## src/rtl/tmp_readout_if.sv

```systemverilog
// Result bus of the temperature readout: signed code, packet counts and
// status flags, transferred to the consumer with a valid/ready handshake.
interface tmp_readout_if #(
    parameter int CNT_W = 10,
    parameter int OUT_W = CNT_W + 1
) ();

    logic signed [OUT_W-1:0] code;
    logic [CNT_W-1:0]        src_cnt;
    logic [CNT_W-1:0]        snk_cnt;
    logic                    sat;
    logic                    code_valid;
    logic                    code_ready;
    logic                    overrun;

    modport master (
        output code,
        output src_cnt,
        output snk_cnt,
        output sat,
        output code_valid,
        output overrun,
        input  code_ready
    );

    modport slave (
        input  code,
        input  src_cnt,
        input  snk_cnt,
        input  sat,
        input  code_valid,
        input  overrun,
        output code_ready
    );

endinterface

```

## src/rtl/tmp_readout.sv

```systemverilog
// Receive side of the temperature-sensor phase controller: counts source and
// sink charge packets per conversion frame and publishes src - snk as a code.
module tmp_readout #(
    parameter int CNT_W = 10,
    parameter int OUT_W = CNT_W + 1
) (
    input  logic          clk,
    input  logic          reset,
    input  logic          PI2,
    input  logic          src_n,
    input  logic          snk,
    input  logic          PA,
    input  logic          PB,
    input  logic          PC,
    input  logic          PD,
    tmp_readout_if.master bus
);

    typedef enum logic [1:0] {
        ARMED,
        ACCUM,
        FINISH,
        WAIT_END
    } state_t;

    localparam logic [CNT_W-1:0] CNT_MAX = '1;

    state_t           state;
    state_t           state_nx;

    logic             src_q;
    logic             snk_q;
    logic             src_pkt;
    logic             snk_pkt;
    logic             out_ph;
    logic             pre_ph;

    logic [CNT_W-1:0] src_acc;
    logic [CNT_W-1:0] snk_acc;
    logic             sat_acc;

    logic [CNT_W-1:0] src_up;
    logic [CNT_W-1:0] snk_up;
    logic             sat_up;

    logic [CNT_W-1:0] src_nx;
    logic [CNT_W-1:0] snk_nx;
    logic             sat_nx;
    logic             publish;

    logic [OUT_W-1:0] res;

    // A toggle on either packet line is one packet, but only inside PI2.
    assign src_pkt = (src_n ^ src_q) & PI2;
    assign snk_pkt = (snk ^ snk_q) & PI2;

    assign out_ph = PA & PB & PC & PD;
    assign pre_ph = !PA & PB & PC & PD;

    // Zero-extending both counts first makes the difference exact.
    assign res = OUT_W'({1'b0, src_acc}) - OUT_W'({1'b0, snk_acc});

    // Edge history of the packet lines, tracked in every state.
    always_ff @(posedge clk) begin
        if (reset) begin
            src_q <= 1'b0;
            snk_q <= 1'b0;
        end else begin
            src_q <= src_n;
            snk_q <= snk;
        end
    end

    // Saturating increment of both accumulators; a packet lost at the top flags sat.
    always_comb begin
        src_up = src_acc;
        snk_up = snk_acc;
        sat_up = sat_acc;
        if (src_pkt) begin
            if (src_acc == CNT_MAX) begin
                sat_up = 1'b1;
            end else begin
                src_up = src_acc + 1'b1;
            end
        end
        if (snk_pkt) begin
            if (snk_acc == CNT_MAX) begin
                sat_up = 1'b1;
            end else begin
                snk_up = snk_acc + 1'b1;
            end
        end
    end

    // Frame state and accumulator registers.
    always_ff @(posedge clk) begin
        if (reset) begin
            state   <= ARMED;
            src_acc <= '0;
            snk_acc <= '0;
            sat_acc <= 1'b0;
        end else begin
            state   <= state_nx;
            src_acc <= src_nx;
            snk_acc <= snk_nx;
            sat_acc <= sat_nx;
        end
    end

    // Frame sequencing: arm on PI2, count, close on OUTPUT, abort on PRE.
    always_comb begin
        state_nx = state;
        src_nx   = src_acc;
        snk_nx   = snk_acc;
        sat_nx   = sat_acc;
        publish  = 1'b0;
        unique case (state)
            ARMED: begin
                src_nx = '0;
                snk_nx = '0;
                sat_nx = 1'b0;
                if (PI2) begin
                    state_nx = ACCUM;
                    src_nx   = CNT_W'(src_pkt);
                    snk_nx   = CNT_W'(snk_pkt);
                end
            end
            ACCUM: begin
                if (pre_ph) begin
                    state_nx = ARMED;
                    src_nx   = '0;
                    snk_nx   = '0;
                    sat_nx   = 1'b0;
                end else begin
                    src_nx = src_up;
                    snk_nx = snk_up;
                    sat_nx = sat_up;
                    if (out_ph) begin
                        state_nx = FINISH;
                    end
                end
            end
            FINISH: begin
                publish  = 1'b1;
                state_nx = WAIT_END;
                src_nx   = '0;
                snk_nx   = '0;
                sat_nx   = 1'b0;
            end
            WAIT_END: begin
                src_nx = '0;
                snk_nx = '0;
                sat_nx = 1'b0;
                if (!out_ph) begin
                    if (PI2) begin
                        state_nx = ACCUM;
                        src_nx   = CNT_W'(src_pkt);
                        snk_nx   = CNT_W'(snk_pkt);
                    end else begin
                        state_nx = ARMED;
                    end
                end
            end
            default: begin
                state_nx = ARMED;
                src_nx   = '0;
                snk_nx   = '0;
                sat_nx   = 1'b0;
            end
        endcase
    end

    // Result holding register: load when free or being drained, else flag overrun.
    always_ff @(posedge clk) begin
        if (reset) begin
            bus.code       <= '0;
            bus.src_cnt    <= '0;
            bus.snk_cnt    <= '0;
            bus.sat        <= 1'b0;
            bus.code_valid <= 1'b0;
            bus.overrun    <= 1'b0;
        end else if (publish) begin
            if (!bus.code_valid || bus.code_ready) begin
                bus.code       <= $signed(res);
                bus.src_cnt    <= src_acc;
                bus.snk_cnt    <= snk_acc;
                bus.sat        <= sat_acc;
                bus.code_valid <= 1'b1;
            end else begin
                bus.overrun <= 1'b1;
            end
        end else if (bus.code_valid && bus.code_ready) begin
            bus.code_valid <= 1'b0;
        end
    end

endmodule

```

## src/flat_wrapper.sv

```systemverilog
// flat-port wrapper written by rule: the top's interface ports become plain ports
module tmp_readout_flat 
#(
    parameter int CNT_W = 10,
    parameter int OUT_W = CNT_W + 1
)
  (clk, reset, PI2, src_n, snk, PA, PB, PC, PD, bus_code, bus_src_cnt, bus_snk_cnt, bus_sat, bus_code_valid, bus_overrun, bus_code_ready);
  tmp_readout_if #(.CNT_W(CNT_W), .OUT_W(OUT_W)) bus_i ();
  input  logic clk;
  input  logic reset;
  input  logic PI2;
  input  logic src_n;
  input  logic snk;
  input  logic PA;
  input  logic PB;
  input  logic PC;
  input  logic PD;
  output wire logic [$bits(bus_i.code)-1:0] bus_code;
  output wire logic [$bits(bus_i.src_cnt)-1:0] bus_src_cnt;
  output wire logic [$bits(bus_i.snk_cnt)-1:0] bus_snk_cnt;
  output wire logic [$bits(bus_i.sat)-1:0] bus_sat;
  output wire logic [$bits(bus_i.code_valid)-1:0] bus_code_valid;
  output wire logic [$bits(bus_i.overrun)-1:0] bus_overrun;
  input wire logic [$bits(bus_i.code_ready)-1:0] bus_code_ready;
  assign bus_code = bus_i.code;
  assign bus_src_cnt = bus_i.src_cnt;
  assign bus_snk_cnt = bus_i.snk_cnt;
  assign bus_sat = bus_i.sat;
  assign bus_code_valid = bus_i.code_valid;
  assign bus_overrun = bus_i.overrun;
  assign bus_i.code_ready = bus_code_ready;
  tmp_readout #(.CNT_W(CNT_W), .OUT_W(OUT_W)) u_core (.clk(clk), .reset(reset), .PI2(PI2), .src_n(src_n), .snk(snk), .PA(PA), .PB(PB), .PC(PC), .PD(PD), .bus(bus_i));
endmodule
```

## config.mk

```make
export PLATFORM = asap7
export DESIGN_NAME = tmp_readout_flat
export DESIGN_NICKNAME = d
export VERILOG_FILES = /design/src/rtl/tmp_readout_if.sv /design/src/rtl/tmp_readout.sv /design/src/flat_wrapper.sv
export SDC_FILE = /design/constraint.sdc
export NUM_CORES = 1
export LEC_CHECK = 0
export ABC_AREA = 1
export BUFFER_PORTS_ARGS = -buffer_cell BUFx2_ASAP7_75t_R
export CAP_MARGIN = 20
export CORE_MARGIN = 1
export CORE_UTILIZATION = 59
export CORNER = TC
export CTS_BUF_LIST = BUFx16f_ASAP7_75t_R
export DETAILED_ROUTE_END_ITERATION = 6
export GPL_TIMING_DRIVEN = 0
export PLACE_DENSITY = 0.86
export SLEW_MARGIN = 15
export SYNTH_ARGS = -nofsm -noshare
export SYNTH_HDL_FRONTEND = slang
export SYNTH_SLANG_ARGS = --single-unit
```

## constraint.sdc

```tcl
# times in ps, capacitances in fF
create_clock -name clk -period 340 [get_ports clk]
set_input_delay 17 -clock clk [delete_from_list [all_inputs] [get_ports clk]]
set_output_delay 17 -clock clk [all_outputs]
set_load 2 [all_outputs]
```

==> flow_summary.json, run 1 <==
{
  "status": "finished clean",
  "maxCapViolations": 0,
  "place_ws_ps": 42.2,
  "dpl.hpwl_microns": 679,
  "grt_util_all_layers_pct": 9.27,
  "postCtsSetupBuffers": 0,
  "max-slew-margin-rel_pct": 63.3,
  "crit_fanout": 9,
  "placed_area_sq_um": 54.1,
  "yosysSeqAreaShare_pct": 35.0,
  "post-route-period-util_pct": 89.0,
  "timing.fmax_mhz": 3300,
  "worstMarginPinSlew_ps": 117,
  "ys_warn_count": 1,
  "core_sq_um": 80.8,
  "synthesis.nets": 432,
  "critPathRequiredTime_ps": 379,
  "die_h_microns": 11.1,
  "synthDistinctLibCells": 27,
  "utilization_pct": 71.3,
  "vdd_drop_max_mv": 3.93,
  "io_buffers": 42,
  "initial_core_util_pct": 60.8,
  "setup_viol": 0,
  "pin_count": 44,
  "cts_htree_levels": 3,
  "holdPathEnd": "u_core.bus.code[10]",
  "first_iter_violations": 73,
  "cts_root_buf": "BUFx16f",
  "p_leak_nw": 56.5,
  "synthCells": 421,
  "vias": 3415,
  "hold_viol": 0,
  "numCtsBuffers": 9,
  "clock_path_buffers": 2,
  "fillCellCount": 424,
  "grt_pass1_wl_microns": 1480,
  "final_nets": 487,
  "cts.clk_slew.worst_paths_ps": 10,
  "gr-total-overflow": 0,
  "rows": 33,
  "final_area_sq_um": 57.6,
  "areaGrowthSynthToFinish_pct": 17.2,
  "worst_slack_ps": 37.2,
  "whs_path_depth": 2,
  "routed_wl_microns": 862,
  "die_area_sq_um": 124,
  "yosys.area.top_type": "DFFHQNx1",
  "grt_max_degree": 11,
  "power_density_nw_per_um2": 11900,
  "grt_setup_unrepaired": "no",
  "drtPass1Iterations": 4,
  "final_common_cell": "INVx1",
  "avgViaCountPerCell": 6.24,
  "cts.sinks": 59,
  "route.detailed.drc": 0,
  "cp-start-kind": "flip-flop",
  "r2r-end": "u_core.src_acc[2]",
  "synth_area_sq_um": 49.1,
  "syn_area_per_cell_sq_um": 0.117,
  "drive_gt1_share_pct": 34.5,
  "grt_pass1_vias": 3357,
  "globalplace.congestion": 0.565,
  "regToRegSetupSlack_ps": 37,
  "synth_top_area_share_pct": 35.0,
  "dpl.cell_count": 529,
  "min_period_ps": 303,
  "r2r-start": "u_core.src_acc[0]",
  "yosys-top-cells-area": "DFFHQNx1, OA21x2, AOI21x1",
  "cts_tree": "done",
  "finClkSkew_ps": 3.17,
  "reg2regPathDepth": 9,
  "dieWidth_microns": 11.1,
  "hold_path.class": "input port to flip-flop",
  "avgRoutedWirePerCell_microns": 1.58,
  "synth_seq_cells": 59,
  "end_kind": "flip-flop",
  "layout_common_cells": "INVx1, DFFHQNx1, OA21x2",
  "setup_tns_ps": 0,
  "holdCritStartpoint": "reset",
  "crit_type": "flip-flop to flip-flop",
  "maxSlewViolCount": 0,
  "final_cells": 547,
  "antenna_left": 0,
  "arrival_ps": 342,
  "diodes": 0,
  "clk_latency_ps": 47
}
metal layers:
metal  track usage, %  vias to the layer above  wire (microns)
M1                  -                     1429               -
M6                  0                        0               0
M4               3.30                       38              66
M5               2.58                        0              23
M2               19.7                     1819             333
M7                  0                        -               0
M3               19.3                      129             438
worst max-delay path by stage:
stage | from | end | slack (ps)
5_1_grt | u_core.src_acc[0] | u_core.src_acc[2] | 32
3_5_place_dp | u_core.src_acc[0] | u_core.src_acc[8] | 42
6_report | u_core.src_acc[0] | u_core.src_acc[2] | 37
3_3_place_gp | u_core.src_acc[0] | u_core.src_acc[8] | 44
2_1_floorplan | u_core.src_acc[0] | u_core.src_acc[8] | 68
4_1_cts | u_core.src_acc[0] | u_core.src_acc[2] | 43
final cells by class:
type | instances | area [sq um] | area share [%]
multi-input combinational | 255 | 26.7 | 46.3
clock inverter | 7 | 0.452 | 0.785
sequential | 59 | 17.2 | 29.9
timing repair buffer | 44 | 3.21 | 5.57
inverter | 93 | 4.20 | 7.29
tap | 66 | 1.92 | 3.34
clock buffer | 9 | 2.89 | 5.01
buffer | 14 | 1.08 | 1.87
what timing repair did:
action,4_1_cts,5_1_grt
hold buffers,2,0
resized for setup,0,0
hold endpoints to repair,2,0
flip-flops by register name (all words and copies together), names as in the netlist:
name,flops
u_core.snk_acc,10
u_core.src_q,1
u_core.bus.src_cnt,10
u_core.bus.snk_cnt,10
u_core.snk_q,1
u_core.sat_acc,1
u_core.state,2
u_core.bus.code_valid,1
u_core.bus.overrun,1
u_core.bus.code,11
u_core.bus.sat,1
u_core.src_acc,10
synth_stat cells:
master    number
AND3x1        11
AOI211x1       2
OR4x1          1
OA211x2        2
INVx5          1
BUFx3          4
INVx2          3
INVx1         88
XOR2x2        10
BUFx2         10
NAND2x1       24
OAI21x1       24
AO21x1        12
FAx1           1
DFFHQNx1      59
XNOR2x2        1
NAND2x2        1
OR2x2          3
OA21x2        57
INVx3          1
NAND3x1        1
AND2x4         1
NOR2x2         3
OR3x1          3
NOR2x1        45
AOI21x1       44
AND2x2         9
per-stage QoR:
step                      power [mW]  hold slack (ps)
after floorplan                0.374             25.2
after global placement         0.403             43.6
after detailed placement       0.405             43.8
after CTS                      0.688             3.62
after global routing           0.704             5.37
final                          0.686             3.51
cell families after synthesis:
kind of cell | Yosys count | share of synthesized area (%)
buffers and inverters | 107 | 10.7
adders and majority gates | 1 | 0.415
xor gates and xnor gates | 11 | 3.59
AOI/OAI and AO/OA | 141 | 31.3
DFF | 59 | 35.0
and+or+nand+nor | 102 | 18.9
power breakdown:
| group | internal, mW | total (mW) | leakage, nW | switching [mW] |
|---|---|---|---|---|
| combinational | 0.0693 | 0.150 | 38.4 | 0.0807 |
| sequential | 0.242 | 0.250 | 13.1 | 0.00837 |
| clock | 0.187 | 0.286 | 5.04 | 0.0988 |
critical path, stage by stage, from the launching register on:
cell and delay (ps):
DFFHQNx1 72, NOR2x2 25, AND2x4 27, INVx3 10
NOR2x2 20, NAND2x2 14, OAI21x1 57, INVx5 31
AOI21x1 21, NOR2x1 12
Note: power is estimated with default switching activity, not from simulation.
==> run 2: changes to the inputs <==
--- a/config.mk
+++ b/config.mk
@@ -14,7 +14,7 @@
 export CTS_BUF_LIST = BUFx16f_ASAP7_75t_R
 export DETAILED_ROUTE_END_ITERATION = 6
 export GPL_TIMING_DRIVEN = 0
-export PLACE_DENSITY = 0.86
+export PLACE_DENSITY_LB_ADDON = 0.2
 export SLEW_MARGIN = 15
 export SYNTH_ARGS = -nofsm -noshare
 export SYNTH_HDL_FRONTEND = slang
==> flow_summary.json, run 2 (synthesis gave the netlist of run 1 again) <==
{
  "finClkSkew_ps": 5.53,
  "grt_pass1_vias": 3312,
  "initial_core_util_pct": 60.8,
  "status": "finished clean",
  "maxSlewViolCount": 0,
  "grt_max_degree": 13,
  "cts_tree": "done",
  "areaGrowthSynthToFinish_pct": 18.6,
  "routed_wl_microns": 885,
  "final_common_cell": "INVx1",
  "post-route-period-util_pct": 89.4,
  "route.detailed.drc": 0,
  "avgRoutedWirePerCell_microns": 1.62,
  "die_area_sq_um": 124,
  "final_cells": 547,
  "top_register": "u_core.bus.code",
  "r2r-start": "u_core.src_acc[0]",
  "power_density_nw_per_um2": 12700,
  "pin_count": 44,
  "diodes": 0,
  "clk_latency_ps": 49,
  "antenna_left": 0,
  "io_buffers": 42,
  "vdd_drop_max_mv": 5.13,
  "top_layer_used": "M5",
  "wl_m3_microns": 442,
  "crit_type": "flip-flop to flip-flop",
  "drive_gt1_share_pct": 34.5,
  "p_leak_nw": 57.7,
  "rows": 33,
  "r2r-end": "u_core.src_acc[3]",
  "worstMarginPinSlew_ps": 114,
  "globalplace.congestion": 0.562,
  "min_period_ps": 304,
  "fillCellCount": 447,
  "cts.clk_slew.worst_paths_ps": 11,
  "regToRegSetupSlack_ps": 36,
  "m2_length_microns": 349,
  "die_h_microns": 11.1,
  "avgViaCountPerCell": 6.33,
  "cts.sinks": 59,
  "first_iter_violations": 73,
  "setup_viol": 0,
  "cts_root_buf": "BUFx16f",
  "dieWidth_microns": 11.1,
  "core_sq_um": 80.8,
  "holdPathEnd": "u_core.bus.code[10]",
  "numCtsBuffers": 9,
  "whs_path_depth": 2,
  "drtPass1Iterations": 3,
  "register_area_sq_um": 17.2,
  "end_kind": "flip-flop",
  "hold_viol": 0,
  "max-slew-margin-rel_pct": 64.3,
  "grt_setup_unrepaired": "no",
  "grt_pass1_wl_microns": 1480,
  "timing.fmax_mhz": 3290,
  "p_total_mw": 0.740,
  "cp-start-kind": "flip-flop",
  "vias": 3462,
  "gr-total-overflow": 0,
  "dpl.hpwl_microns": 688,
  "dr_wl_m4_microns": 59,
  "multiInputGateArea_sq_um": 26.7,
  "cts_htree_levels": 3,
  "final_nets": 487,
  "holdCritStartpoint": "reset",
  "critPathRequiredTime_ps": 379,
  "hold_path.class": "input port to flip-flop",
  "grt_util_all_layers_pct": 9.38,
  "crit_fanout": 9,
  "layout_common_cells": "INVx1, DFFHQNx1, OA21x2",
  "dpl.cell_count": 529,
  "reg2regPathDepth": 9,
  "arrival_ps": 343,
  "largest_register_ffs": 11,
  "setup_tns_ps": 0,
  "clock_path_buffers": 2,
  "maxCapViolations": 0
}
-- run 2: cell count changes in the layout (fill, tap and decap cells not counted), sizes merged --
cell,delta
BUF,+2
INV,-2
-- run 2: what timing repair did --
action | 4_1_cts | 5_1_grt
setup buffers | 0 | 0
hold endpoints to repair | 2 | 0
resized for setup | 0 | 0
hold buffers | 2 | 0
-- run 2: power by group --
group / switching, mW / internal, mW
logic: 0.0809 / 0.0693
clock network: 0.112 / 0.229
registers: 0.00826 / 0.241
total: 0.201 / 0.539
-- run 2: per-layer routing --
metal / global-route usage (%) / vias up
M1: - / 1429
M2: 19.7 / 1862
M3: 19.4 / 133
M4: 2.97 / 38
M5: 3.43 / 0
M6: 0 / 0
M7: 0 / -
-- run 2: worst max-delay path by stage --
stage                        end  depth (start not counted)  slack [ps]               from
2_1_floorplan  u_core.src_acc[8]                          9          68  u_core.src_acc[0]
3_3_place_gp   u_core.src_acc[8]                          9          44  u_core.src_acc[0]
3_5_place_dp   u_core.src_acc[8]                          9          44  u_core.src_acc[0]
4_1_cts        u_core.src_acc[1]                          9          43  u_core.src_acc[0]
5_1_grt        u_core.src_acc[1]                          9          33  u_core.src_acc[0]
6_report       u_core.src_acc[3]                          9          36  u_core.src_acc[0]
-- run 2: metrics by stage --
stage / utilization, % / worst slack [ps] / instance area (sq um) / hold slack, ps
floorplan: - / 68.3 / 49.1 / 25.2
global placement: 67.0 / 44.0 / 54.1 / 43.6
detailed placement: 67.0 / 44.0 / 54.1 / 44.2
finish: 72.1 / 35.9 / 58.3 / 1.29
global route: 72.1 / 32.6 / 58.3 / 3.32
CTS: 72.1 / 43.2 / 58.3 / 3.08
-- run 2: layout make-up --
type                       instances  area share [%]
buffer                            14            1.85
clock buffer                      11            6.06
clock inverter                     5           0.801
inverter                          93            7.21
multi-input combinational        255            45.7
sequential                        59            29.5
tap                               66            3.30
timing repair buffer              44            5.51
-- run 2: worst max-delay path, stage by stage, from the launching register on --
cell	delay [ps]
DFFHQNx1	72
NOR2x2	24
AND2x4	27
INVx3	10
NOR2x2	21
NAND2x2	14
OAI21x1	56
INVx5	31
AOI21x1	21
NOR2x1	13
